[config.mk]
export PLATFORM = ihp-sg13g2
export DESIGN_NAME = multi_bit_change_detector
export DESIGN_NICKNAME = d
export VERILOG_FILES = /design/src/rtl/multi_bit_change_detector.sv
export SDC_FILE = /design/constraint.sdc
export NUM_CORES = 1
export LEC_CHECK = 0
export ABC_AREA = 1
export BUFFER_PORTS_ARGS = -buffer_cell sg13g2_buf_2
export CAP_MARGIN = 20
export CORE_MARGIN = 20
export CORE_UTILIZATION = 50
export CTS_BUF_LIST = sg13g2_buf_8
export DETAILED_ROUTE_END_ITERATION = 10
export PLACE_DENSITY_LB_ADDON = 0.15
export REMOVE_ABC_BUFFERS = 1
export SETUP_SLACK_MARGIN = 0.15
export SYNTH_ARGS = -nofsm -noshare
export SYNTH_HDL_FRONTEND = slang
export SYNTH_SLANG_ARGS = --single-unit
[constraint.sdc]
create_clock -name Clk -period 3.7 [get_ports Clk]
set_input_delay 0.185 -clock Clk [delete_from_list [all_inputs] [get_ports Clk]]
set_output_delay 0.185 -clock Clk [all_outputs]
set_load 0.005 [all_outputs]
[src/rtl/multi_bit_change_detector.sv]
// multi_bit_change_detector: per-channel Mealy change detection with registered flags, saturating count and sticky event flag
module multi_bit_change_detector #(
  parameter int WIDTH = 4,
  parameter int CNT_W = 8
) (
  input  logic             Clk,
  input  logic             Clr,
  input  logic             En,
  input  logic [WIDTH-1:0] X,
  input  logic [WIDTH-1:0] Mask,
  input  logic [1:0]       Mode,
  input  logic             Cnt_clr,
  output logic [WIDTH-1:0] Y,
  output logic [WIDTH-1:0] Y_q,
  output logic [CNT_W-1:0] Cnt,
  output logic             Any
);
  typedef enum logic [1:0] {INIT = 2'd0, ZERO = 2'd1, ONE = 2'd2} state_t;
  state_t st_q [WIDTH];
  state_t st_d [WIDTH];
  logic [WIDTH-1:0] flag_q, flag_d;
  logic [CNT_W-1:0] cnt_q, cnt_d;
  logic any_q, any_d;
  logic [CNT_W:0] pop, sum;
  // Event flags and next history per channel; encoding 3 matches neither ZERO nor ONE so it behaves as INIT
  always_comb begin
    Y = '0;
    pop = '0;
    for (int i = 0; i < WIDTH; i++) begin
      st_d[i] = Clr ? INIT : En ? (X[i] ? ONE : ZERO) : st_q[i];
      Y[i] = En & Mask[i] & ~Clr & (((st_q[i] == ZERO) & X[i] & ~Mode[1]) | ((st_q[i] == ONE) & ~X[i] & ~Mode[0]));
      pop = pop + (CNT_W+1)'(Y[i]);
    end
    sum = {1'b0, cnt_q} + pop;
    flag_d = Clr ? '0 : Y;
    cnt_d = (Clr | Cnt_clr) ? '0 : sum[CNT_W] ? '1 : sum[CNT_W-1:0];
    any_d = (Clr | Cnt_clr) ? 1'b0 : any_q | (|Y);
  end
  // Register channel history, delayed flags, counter and sticky flag
  always_ff @(posedge Clk) begin
    st_q <= st_d;
    flag_q <= flag_d;
    cnt_q <= cnt_d;
    any_q <= any_d;
  end
  assign Y_q = flag_q;
  assign Cnt = cnt_q;
  assign Any = any_q;
endmodule

### Word-level counts from Yosys, hierarchy flattened

Index checks and enable logic that the tools add are counted.

| storage, ports and cells | value |
|---|---|
| flip-flop bits (word level) | 21 |
| input port bits | 14 |
| output and inout port bits | 17 |
| word-level logic and storage cells | 66 |

| cells by class | value |
|---|---|
| $add $sub $neg | 4 |
| equal/unequal tests | 8 |
| mux-type cells | 5 |
| bitwise operators | 41 |
| reduce and logical (&&, ||, !) cells | 1 |

Operators by type and width:

| cell | count |
|---|---|
| 1-bit AND | 28 |
| 8-bit by 4-bit adder with 9-bit output | 1 |
| 2-bit by 1-bit == test with 1-bit output, second input constant | 4 |
| 2-bit == test, second input constant | 4 |
| 2-bit 2-to-1 mux | 4 |
| 8-bit 2-to-1 mux | 1 |
| 1-bit NOT | 7 |
| 1-bit bitwise OR | 6 |
| 3-bit by 1-bit adder with 4-bit output | 1 |
| 4-bit OR reduction | 1 |
| 2-bit by 1-bit adder with 3-bit output | 1 |
| 1-bit by 1-bit adder with 2-bit output | 1 |

### Logic depth before layout (Yosys ltp)

Gate-level depths: netlist of run 1.

| logic depth | value |
|---|---|
| word-level depth | 10 |
| depth in mapped cells | 17 |

### Worst setup path before layout of run 1

No wires, ideal clock.

| path | value |
|---|---|
| kind | input -> register |
| from | input En |
| to | register cnt_q[0] (netlist: Cnt[0]) |
| arrival time | 1.441 ns |
| required time | 3.572 ns |
| slack | 2.131 ns |
| stages on the path | 11 |
| path buffers | 0 |
| path through | inv_8 nor2_2 nand3_1 a21oi_2 a21oi_1 xnor2_1 nor2b_2 nor2b_2 nor4_2 nand4_1 a21oi_1 |

| between the ends | value |
|---|---|
| elaborated cells on any way between the ends | 17 |
| classes of those cells | 4 x add/sub; 1 x mux; 12 x bitwise |

RTL lines:

| what | RTL line | source |
|---|---|---|
| start: declaration | 8 | `input logic En,` |
| 1-bit AND (3 in a row) | 31 | `Y[i] = En & Mask[i] & ~Clr & (((st_q[i] == ZERO) & X[i] & ~Mode[1]) \| ((st_q[i] == ONE) & ~X[i] & ~Mode[0]));` |
| net Y[3] | 13 | `output logic [WIDTH-1:0] Y,` |
| 3-bit by 1-bit adder with 4-bit output | 32 | `pop = pop + (CNT_W+1)'(Y[i]);` |
| 8-bit by 4-bit adder with 9-bit output | 34 | `sum = {1'b0, cnt_q} + pop;` |
| 8-bit 2-to-1 mux | 36 | `cnt_d = (Clr \| Cnt_clr) ? '0 : sum[CNT_W] ? '1 : sum[CNT_W-1:0];` |
| end signal: assignment | 43 | `cnt_q <= cnt_d;` |
| end: declaration | 22 | `logic [CNT_W-1:0] cnt_q, cnt_d;` |

The timed path passes the listed nets, and every way through them passes these cells.
A chain may end at the register's enable or synchronous reset.

### Worst setup path after layout of run 1

| path | value |
|---|---|
| from | register st_q[4] in the netlist's numbering |
| to | register cnt_q[5] (netlist: Cnt[5]) |

| between the ends | value |
|---|---|
| longest elaborated chain between the ends | 10 |
| elaborated cells on any way between the ends | 13 |
| classes of those cells | 4 x add/sub; 2 x eq/ne; 1 x mux; 6 x bitwise |

Ends and longest elaborated chain:

| what | RTL line | source |
|---|---|---|
| start: declaration | 19 | `state_t st_q [WIDTH];` |
| start signal: assignment | 41 | `st_q <= st_d;` |
| 2-bit by 1-bit == test with 1-bit output / 2-bit == test (equally long branches) | 31 |  |
| 1-bit AND (2 in a row) | 31 |  |
| 1-bit bitwise OR (*) | 31 |  |
| 1-bit AND (*) | 31 |  |
| 1-bit by 1-bit adder with 2-bit output (*) | 32 |  |
| 2-bit by 1-bit adder with 3-bit output (*) | 32 |  |
| 3-bit by 1-bit adder with 4-bit output (*) | 32 |  |
| 8-bit by 4-bit adder with 9-bit output (*) | 34 |  |
| 8-bit 2-to-1 mux (*) | 36 |  |

Mark *: on every way between the ends. The rest lies on a longest branch, timed or not.

==> results of run 1 <==
-- flip-flops by register name, indices dropped and copies added (netlist names) --
signal  count
Any         1
Cnt         8
Y_q         4
st_q        8
-- synth_stat cells (all sizes together), types with 3 or more instances --
cell | n | area share (%)
nor3 | 3 | 1.7
dfrbpq | 21 | 49
a21oi | 23 | 11
o21ai | 3 | 1.3
xnor2 | 5 | 3.5
nor2b | 7 | 3.4
nor2 | 13 | 4.7
nand3 | 6 | 2.6
nand2 | 28 | 11
inv | 20 | 6.0
nand2b | 3 | 1.3
-- final timing paths --
check | startpoint | end | cells past startpoint
max | st_q[4]$_SDFFE_PP0P_ | Cnt[5]$_SDFF_PP0_ | 14
min | Clr | st_q[5]$_SDFFE_PP0P_ | 2
max reg2reg | st_q[4]$_SDFFE_PP0P_ | Cnt[5]$_SDFF_PP0_ | 14
min reg2reg | st_q[1]$_SDFFE_PP0P_ | st_q[1]$_SDFFE_PP0P_ | 2
-- layout by cell type, fill, tap and decap left out, types with 2 or more instances in the layout --
master,synthesis,layout
nand2_2,8,8
a21oi_2,5,5
inv_2,2,2
nand2b_1,3,3
nand2_1,20,20
xnor2_1,5,5
nor2b_2,2,2
inv_1,17,20
dfrbpq_1,21,21
a21oi_1,18,18
nor2b_1,5,5
nor2_1,12,12
buf_2,0,30
buf_8,0,5
nor3_1,2,2
o21ai_1,3,3
nand3_1,6,6
tiehi,1,21
-- per-layer routing --
layer   global-route usage [%]  part of all wire (%)
Metal2                   13.86                    55
Metal3                   8.607                    44
Metal4                       0                   1.2
Metal5                       0                     0
-- through the flow --
step                cell area, sq um  setup WS [ns]
CTS                             2633          1.830
global placement                2498          1.853
global route                    2633          1.605
finish                          2633          1.837
floorplan                       2226          2.131
detailed placement              2498          1.718
-- final cells by class --
cell class | count | area [sq um] | share of cell area [%]
flip-flops and latches | 21 | 1029 | 39.08
multi-input cells | 96 | 919.9 | 34.94
repair buffers | 30 | 272.2 | 10.34
tie cells | 21 | 152.4 | 5.789
inverters | 20 | 125.2 | 4.755
clock buffers | 5 | 117.9 | 4.480
clock inverters | 3 | 16.33 | 0.6203
-- cells by family after synthesis --
| logic type | count (synthesis) | synth area share, % |
|---|---|---|
| buffers and inverters | 20 | 6.016 |
| xor gates and xnor gates | 6 | 4.185 |
| and+or+nand+nor | 63 | 26.85 |
| AOI/OAI and AO/OA | 27 | 13.16 |
| DFF | 21 | 49.43 |
| other | 1 | 0.3487 |
-- worst max-delay path, cell delays in order (launching register included) --
cell and delay [ns]:
dfrbpq_1 0.21, nand2_1 0.09, inv_1 0.05, nand2_1 0.10, nand2_1 0.06, nand2_2 0.05
nand2_2 0.06, nand3_1 0.13, nand3_1 0.10, a21oi_2 0.09, nor2b_2 0.06, nor2b_2 0.05
nor4_2 0.19, nand4_1 0.36, a21oi_1 0.12
-- power breakdown --
group	internal (mW)	switching [mW]
sequential	0.314	0.00254
combinational	0.0106	0.0177
clock	0.102	0.0593
==> impl_metrics.py, run 1 <==
metrics = {
    "route": {
        "routedWlPerCell_microns": 19.62,
        "wl_metal4_microns": 45,
        "wl_metal2_mm": 2.111,
        "post_drt_via_cell_ratio": 5.153,
        "firstDrtPassIters": 4,
        "drt-initial-drc-count": 46,
        "metal3_length_mm": 1.689,
        "drt_wl_total_mm": 3.846,
        "drc": 0,
        "vias": 1010,
        "postRouteAntennaNets": 0,
    },
    "layout": {
        "num_antenna_cells": 0,
        "instances_no_fill": 196,
        "drive_gt1_share_pct": 28.57,
        "syn2layout_area_growth_pct": 26.50,
        "nets": 209,
        "nFillCells": 202,
        "final_util_pct": 67.68,
    },
    "sta": {
        "skew_ns": 0.002808,
        "hold_viol": 0,
        "finalSetupViolCount": 0,
        "holdWs_ns": 0.2170,
        "maxSlewViolCount": 0,
        "max_freq_mhz": 536.9,
        "worstMarginPinSlew_ns": 0.3399,
        "post-route-min-period_ns": 1.863,
        "finalCritPeriodShare_pct": 50.34,
        "slew-limit-headroom_pct": 86.45,
        "drv_fanout": 0,
        "rsz0062_at_grt": "false",
        "tns_ns": 0,
    },
    "critical_path": {
        "r2r_setup_slack_ns": 1.84,
        "critical_path_class": "reg -> reg",
        "crit_required_ns": 3.71,
        "crit_arrival_ns": 1.87,
        "start_kind": "register",
        "critPathMaxFanout": 6,
        "crit_path_end_kind": "register",
    },
    "yosys": {
        "ys_seq_elements": 21,
        "ys_warn_count": 1,
        "postSynthAreaPerCell_sq_um": 15.08,
        "netlist_instances": 138,
        "yosysSeqAreaShare_pct": 49.43,
        "syn_area_sq_um": 2081,
        "synth_cell_type_count": 24,
        "synthFlopType": "dfrbpq_1",
    },
    "floorplanning": {
        "die-area_sq_um": 10920,
        "rows": 16,
        "die_h_microns": 104.5,
        "num_io_pins": 31,
        "nWellTaps": 0,
        "core-area_sq_um": 3890,
        "initial_core_util_pct": 53.50,
        "die_w_microns": 104.5,
    },
    "placed_design": {
        "dp_hpwl_mm": 3.244,
        "dp_cells": 188,
        "gp_congestion": 0.5186,
        "portBuffers": 30,
    },
    "clocking": {
        "cts.sinks": 21,
        "cts_buffers": 5,
        "post-cts-setup-buffers": 0,
        "cts.htree.levels": 2,
        "cts_tree": "done",
        "root_buffer": "buf_8",
        "clockBufferDepth": 2,
        "cts_hold_buf": 0,
        "cts_resized": 0,
        "clk_pin_slew_ns": 0.03,
        "clock_latency_ns": 0.14,
    },
    "power": {
        "worst_ir_drop_vdd_mv": 1.781,
        "powerDensity_nw_per_um2": 192.4,
        "p_leak_nw": 91.67,
        "p_total_mw": 0.5065,
    },
    "global_routing": {
        "grt_max_degree": 9,
        "grt_use_total_pct": 5.442,
        "grt_overflow": 0,
        "antenna_found_initial": 0,
        "grt_pass1_vias": 1032,
        "grt_pass1_wl_mm": 6.242,
    },
    "worst_hold_path": {
        "hp-class": "in -> reg",
    },
    "run": {
        "maxCapViolations": 0,
    },
    "outcome": {
        "outcome": "finished, final reports clean",
    },
}
Power figures use the tool's default switching activity.
==> inputs of run 2 (changes only) <==
Settings changed: ABC_AREA 1 to 0.
Clock period 3.7 ns to 1.8 ns, I/O delays scaled along.
==> run 2 against run 1 <==
Net effect:
- via count grew 9.4%
- non-clock buffer count increased by 15
- sequential power rose by 110%
- clock skew fell by 0.0014 ns
- synthesized cell count is 5.1% higher
- register-to-register slack got worse by 1.6 ns
- area after synthesis up 5.4%
- fmax up 16%
- flip-flop and latch count unchanged
- critical endpoint is now Cnt[4]$_SDFF_PP0_
==> impl_metrics.py, run 2 <==
metrics = {
    "critical_path": {
        "crit_start": "st_q[7]$_SDFFE_PP0P_",
        "reg2reg_to": "Cnt[4]$_SDFF_PP0_",
        "crit_required_ns": 1.80,
        "critPathMaxFanout": 8,
        "critical_path_class": "reg -> reg",
        "crit_arrival_ns": 1.61,
        "crit_end": "Cnt[4]$_SDFF_PP0_",
        "start_kind": "register",
        "rr_worst_depth": 9,
        "r2r-start": "st_q[7]$_SDFFE_PP0P_",
        "crit_path_end_kind": "register",
        "r2r_setup_slack_ns": 0.20,
    },
    "layout": {
        "mostFrequentLayoutCell": "buf_2",
        "drive_gt1_share_pct": 23.94,
        "layout_common_cells": "32 x buf_2, 21 x tiehi, 17 x dfrbpq_1",
        "num_antenna_cells": 0,
        "nFillCells": 199,
        "syn2layout_area_growth_pct": 30.60,
        "nets": 226,
    },
    "run": {
        "maxCapViolations": 0,
    },
    "placed_design": {
        "dp_hpwl_mm": 3.198,
        "gp_congestion": 0.5176,
        "portBuffers": 30,
    },
    "route": {
        "routedWlPerCell_microns": 19.18,
        "drt-initial-drc-count": 56,
        "firstDrtPassIters": 4,
        "drt_wl_total_mm": 4.086,
        "drc": 0,
        "post_drt_via_cell_ratio": 5.188,
        "postRouteAntennaNets": 0,
        "vias": 1105,
    },
    "clocking": {
        "clock_latency_ns": 0.14,
        "cts_tree": "done",
        "cts.sinks": 21,
        "clockBufferDepth": 2,
        "root_buffer": "buf_8",
        "clk_pin_slew_ns": 0.03,
        "cts_buffers": 5,
        "cts_hold_buf": 0,
        "cts.htree.levels": 2,
    },
    "sta": {
        "rsz0062_at_grt": "true",
        "max_freq_mhz": 623.4,
        "finalSetupViolCount": 0,
        "finalCritPeriodShare_pct": 89.12,
        "post-route-min-period_ns": 1.604,
        "slew-limit-headroom_pct": 92.22,
        "drv_fanout": 0,
        "maxSlewViolCount": 0,
        "hold_viol": 0,
        "holdWs_ns": 0.1403,
        "skew_ns": 0.001414,
        "worstMarginPinSlew_ns": 0.1950,
        "tns_ns": 0,
    },
    "global_routing": {
        "antenna_found_initial": 0,
        "top_usage_layer": "Metal2",
        "grt_use_total_pct": 5.348,
        "grt_pass1_wl_mm": 6.422,
        "grt_use_metal4_pct": 0,
        "use_metal3_pct": 8.394,
        "grt_pass1_vias": 1039,
        "grt_max_degree": 9,
        "grtUsagemetal2_pct": 13.66,
        "grt_overflow": 0,
    },
    "power": {
        "clockPowerShare_pct": 31.8,
        "combinationalPowerShare_pct": 5.7,
        "powerDensity_nw_per_um2": 363.4,
        "worst_ir_drop_vdd_mv": 4.596,
        "p_leak_nw": 84.34,
        "seqPwrFrac_pct": 62.5,
        "p_int_mw": 0.8838,
        "p_switching_mw": 0.1573,
        "swShare_pct": 15.11,
    },
    "floorplanning": {
        "die-area_sq_um": 11290,
        "die_h_microns": 106.2,
        "initial_core_util_pct": 55.16,
        "num_io_pins": 31,
        "nWellTaps": 0,
        "die_w_microns": 106.2,
        "core-area_sq_um": 3977,
        "rows": 16,
    },
    "yosys": {
        "ys_warn_count": 1,
        "yosysMostFrequentCell": "dfrbpq_1",
        "yosysSeqAreaShare_pct": 46.90,
        "yosys.area.top_type": "dfrbpq_1",
        "syn_area_sq_um": 2194,
        "synth_area_leaders": "dfrbpq_1 47%, a21oi_1 6.6%, nand2b_1 5.0%",
        "netlist_instances": 145,
        "synthTopCellsByCount": "21 x dfrbpq_1, 16 x a21oi_1, 12 x nand2b_1, 11 x inv_1",
        "synth.top_cell.area_share_pct": 46.90,
        "ys_seq_elements": 21,
        "synth_cell_type_count": 28,
        "postSynthAreaPerCell_sq_um": 15.13,
        "synthFlopType": "dfrbpq_1",
    },
    "outcome": {
        "outcome": "finished, final reports clean",
    },
    "worst_hold_path": {
        "hp-class": "in -> reg",
    },
}
## run 2: changes by cell type after synthesis, sizes merged, moves of 3 or more
cell	previous run	this run
and3	0	3
or2	1	5
a21o	0	3
a21oi	23	16
nor2b	7	11
nand2	28	10
buf	0	5
nand2b	3	12
and2	0	3
inv	20	11
a221oi	0	3
## run 2: timing repair
action,in CTS,in global routing
endpoints found under the setup margin,6,8
gates resized for setup,2,11
pin swaps,1,16
gates cloned,0,0
setup buffers,1,9
## run 2: through the flow
step	utilization (%)	total power, mW	setup WS, ns	cells	instance area (sq um)
CTS	69.53	1.044	0.1519	204	2765
global route	72.03	1.077	0.06539	213	2865
floorplan	-	0.6853	0.1226	160	2301
finish	72.03	1.041	0.1959	213	2865
detailed placement	65.65	0.7101	0.05781	195	2611
global placement	65.65	0.7083	0.1008	195	2611
## run 2: logic make-up (layout without fill, tap and decap cells)
kind of cell,after synthesis,after routing,synth area share [%]
flops,21,21,46.90
mux,2,2,1.654
compound gates,29,29,13.48
xor+xnor,5,5,3.309
buf+inv,16,64,4.467
simple gates,71,71,29.86
other cells,1,21,0.3309
## run 2: worst max-delay path: stages (launching register included)
cell and delay, ns:
dfrbpq_2 0.19, nor2b_1 0.10, a22oi_1 0.11, nor4_2 0.20, a21o_1 0.16, nand4_1 0.12
a221oi_1 0.20, buf_2 0.16, nand3_1 0.10, a221oi_1 0.13
## run 2: power by group through the flow
| stage | clock [mW] | sequential [mW] | combinational (mW) |
|---|---|---|---|
| 6_report | 0.331 | 0.650 | 0.0596 |
| 3_3_place_gp | 0 | 0.654 | 0.0546 |
| 5_1_grt | 0.359 | 0.651 | 0.0673 |
| 4_1_cts | 0.339 | 0.649 | 0.0566 |
| 2_1_floorplan | 0 | 0.653 | 0.0322 |
| 3_5_place_dp | 0 | 0.654 | 0.0561 |
## run 2: worst min path at each step
stage / start / end / cells past startpoint
finish: Cnt_clr / Cnt[2]$_SDFF_PP0_ / 3
global route: Cnt_clr / Cnt[2]$_SDFF_PP0_ / 3
CTS: Cnt_clr / Cnt[2]$_SDFF_PP0_ / 3
detailed placement: Mask[3] / Y_q[3]$_SDFF_PP0_ / 3
global placement: X[3] / st_q[1]$_SDFFE_PP0P_ / 3
floorplan: Clr / st_q[0]$_SDFFE_PP0P_ / 1
## run 2: cell type report
class / instances / area [sq um] / share of cell area [%]
clock buffer: 5 / 117.9 / 4.117
clock inverter: 3 / 16.33 / 0.5700
inverter: 11 / 65.32 / 2.280
multi-input combinational: 107 / 1092 / 38.13
sequential: 21 / 1036 / 36.16
tie: 21 / 152.4 / 5.320
timing repair buffer: 45 / 384.7 / 13.43
## run 2: layer usage
metal	wire (microns)	up-vias	part of all wire, %
Metal2	2154	469	53
Metal4	77	0	1.9
Metal1	-	621	-
Metal5	0	-	0
Metal3	1853	15	45
==> inputs of run 3 (changes only) <==
--- a/config.mk
+++ b/config.mk
@@ -8,3 +8,3 @@
 export ABC_AREA = 0
-export BUFFER_PORTS_ARGS = -buffer_cell sg13g2_buf_2
+export BUFFER_PORTS_ARGS = -buffer_cell sg13g2_buf_4
 export CAP_MARGIN = 20
@@ -14,2 +14,3 @@
 export DETAILED_ROUTE_END_ITERATION = 10
+export GPL_TIMING_DRIVEN = 0
 export PLACE_DENSITY_LB_ADDON = 0.15
==> constraint.sdc (replaced) <==
create_clock -name Clk -period 1.8 [get_ports Clk]
set_input_delay 0 -clock Clk [delete_from_list [all_inputs] [get_ports Clk]]
set_output_delay 0 -clock Clk [all_outputs]
set_load 0.005 [all_outputs]
==> run 3 against run 2 <==
Net effect:
- power increased by 1.4%
- design area increased by 10%
- critical path depth increased by 2
- global-route usage increased by 0.35 points
- wire length increased by 12%
- via count increased by 8.1%
- critical path type unchanged
- highest routed layer unchanged
==> impl_metrics.py, run 3 (synthesis gave the netlist of run 2 again) <==
metrics = {
    "outcome": {
        "outcome": "finished, final reports clean",
    },
    "sta": {
        "post-route-min-period_ns": 1.610,
        "finalSetupViolCount": 0,
        "worstMarginPinSlew_ns": 0.1865,
        "slew-limit-headroom_pct": 92.56,
        "holdWs_ns": 0.04361,
        "hold_viol": 0,
        "rsz0062_at_grt": "true",
        "finalCritPeriodShare_pct": 89.45,
        "worst_slack_ns": 0.1899,
        "tns_ns": 0,
        "drv_fanout": 0,
        "maxSlewViolCount": 0,
        "skew_ns": 0.001141,
        "max_freq_mhz": 621.1,
    },
    "clocking": {
        "cts_tree": "done",
        "cts.sinks": 21,
        "clk_pin_slew_ns": 0.03,
        "root_buffer": "buf_8",
        "clockBufferDepth": 2,
        "cts.htree.levels": 2,
        "clock_latency_ns": 0.14,
        "cts_buffers": 5,
    },
    "layout": {
        "final_util_pct": 79.33,
        "finalInstanceArea_sq_um": 3155,
        "mostFrequentLayoutCell": "buf_4",
        "multi_input_area_sq_um": 1116,
        "instances_no_fill": 225,
        "seq_area_sq_um": 1038,
        "syn2layout_area_growth_pct": 43.84,
        "layout_common_cells": "30 x buf_4, 23 x buf_1, 21 x tiehi",
        "nFillCells": 169,
        "num_antenna_cells": 0,
        "drive_gt1_share_pct": 25.33,
        "nets": 238,
    },
    "critical_path": {
        "critical_path_class": "reg -> reg",
        "critPathMaxFanout": 5,
        "rr_worst_depth": 11,
        "cp_cell_sequence": "nor2b_2, a22oi_1, or2_1, inv_2, a21o_1, nand4_1, a221oi_1, buf_1, buf_1, nand3_1, a221oi_1",
        "cpMaxStageDelayCell": "a221oi_1",
        "r2r_setup_slack_ns": 0.19,
        "crit_arrival_ns": 1.61,
        "reg2reg_to": "Cnt[4]$_SDFF_PP0_",
        "r2r-start": "st_q[4]$_SDFFE_PP0P_",
        "slowest_delay_ns": 0.20,
        "crit_path_end_kind": "register",
        "start_kind": "register",
        "crit_required_ns": 1.80,
    },
    "route": {
        "drc": 0,
        "wl_metal4_microns": 138,
        "wl_metal2_mm": 2.565,
        "routedWlPerCell_microns": 20.40,
        "drt_wl_total_mm": 4.590,
        "post_drt_via_cell_ratio": 5.311,
        "metal3_length_mm": 1.886,
        "drt-initial-drc-count": 60,
        "vias": 1195,
        "firstDrtPassIters": 4,
        "postRouteAntennaNets": 0,
    },
    "floorplanning": {
        "core-area_sq_um": 3977,
        "die-area_sq_um": 11290,
        "num_io_pins": 31,
        "rows": 16,
        "die_h_microns": 106.2,
        "die_w_microns": 106.2,
        "initial_core_util_pct": 55.16,
        "nWellTaps": 0,
    },
    "power": {
        "combinationalPowerShare_pct": 7.2,
        "p_int_mw": 0.8966,
        "p_switching_mw": 0.1590,
        "powerDensity_nw_per_um2": 334.6,
        "clockPowerShare_pct": 31.1,
        "swShare_pct": 15.06,
        "worst_ir_drop_vdd_mv": 5.363,
        "p_leak_nw": 75.09,
        "p_total_mw": 1.056,
        "seqPwrFrac_pct": 61.7,
    },
    "placed_design": {
        "postPlaceCellArea_sq_um": 2765,
        "portBuffers": 30,
        "dp_slack_ns": -0.1143,
        "dp_cells": 194,
        "gp_congestion": 0.5171,
        "dp_hpwl_mm": 3.366,
    },
    "global_routing": {
        "grt_pass1_vias": 1169,
        "antenna_found_initial": 0,
        "grt_overflow": 0,
        "grt_max_degree": 9,
        "grt_use_total_pct": 5.698,
        "grt_pass1_wl_mm": 6.919,
    },
    "run": {
        "maxCapViolations": 0,
    },
    "worst_hold_path": {
        "holdPathEnd": "st_q[1]$_SDFFE_PP0P_",
        "hold-path-cell-count": 3,
        "hp-class": "in -> reg",
        "worstHoldStart": "X[3]",
    },
}
run 3: cell count changes in the layout (fill, tap and decap cells not counted), sizes merged:
cell | previous run | this run
dlygate4sd3 | 0 | 2
buf | 50 | 60
run 3: timing repair:
item | 4_1_cts | 5_1_grt
setup endpoints to repair | 8 | 8
hold buffers | 2 | 0
gates resized for setup | 4 | 15
setup buffers | 8 | 13
pin swaps | 7 | 16
hold endpoints to repair | 2 | 0
run 3: worst max-delay path by stage:
stage	from	end	depth (start not counted)
global route	st_q[1]$_SDFFE_PP0P_	Cnt[6]$_SDFF_PP0_	9
global placement	st_q[0]$_SDFFE_PP0P_	Cnt[1]$_SDFF_PP0_	8
floorplan	st_q[0]$_SDFFE_PP0P_	Cnt[6]$_SDFF_PP0_	8
finish	st_q[4]$_SDFFE_PP0P_	Cnt[4]$_SDFF_PP0_	11
detailed placement	En	Cnt[6]$_SDFF_PP0_	11
CTS	st_q[6]$_SDFFE_PP0P_	Cnt[6]$_SDFF_PP0_	9
run 3: layout make-up:
cell class,instances,share of cell area (%)
Clock buffer,5,3.738
Clock inverter,3,0.5175
Inverter,11,1.955
Multi-Input combinational cell,107,35.37
Sequential cell,21,32.89
Tie cell,21,4.830
Timing Repair Buffer,57,20.70
run 3: power groups by stage:
| stage | registers, mW | clock network (mW) | logic [mW] |
|---|---|---|---|
| global route | 0.652 | 0.358 | 0.0832 |
| detailed placement | 0.654 | 0 | 0.0637 |
| CTS | 0.649 | 0.336 | 0.0669 |
| finish | 0.652 | 0.328 | 0.0756 |
| global placement | 0.654 | 0 | 0.0598 |
| floorplan | 0.653 | 0 | 0.0322 |
run 3: worst max-delay path: cells and delay by family (launching register included):
family	cells	cell delay, ns
simple gates	4	0.49
buf+inv	3	0.24
compound gates	4	0.56
flops	1	0.19
run 3: metal layers:
metal	up-vias	part of all wire, %	global-route usage, %
Metal1	645	-	-
Metal2	523	56	15.33
Metal3	27	41	8.262
Metal4	0	3.0	0.1318
Metal5	-	0	0
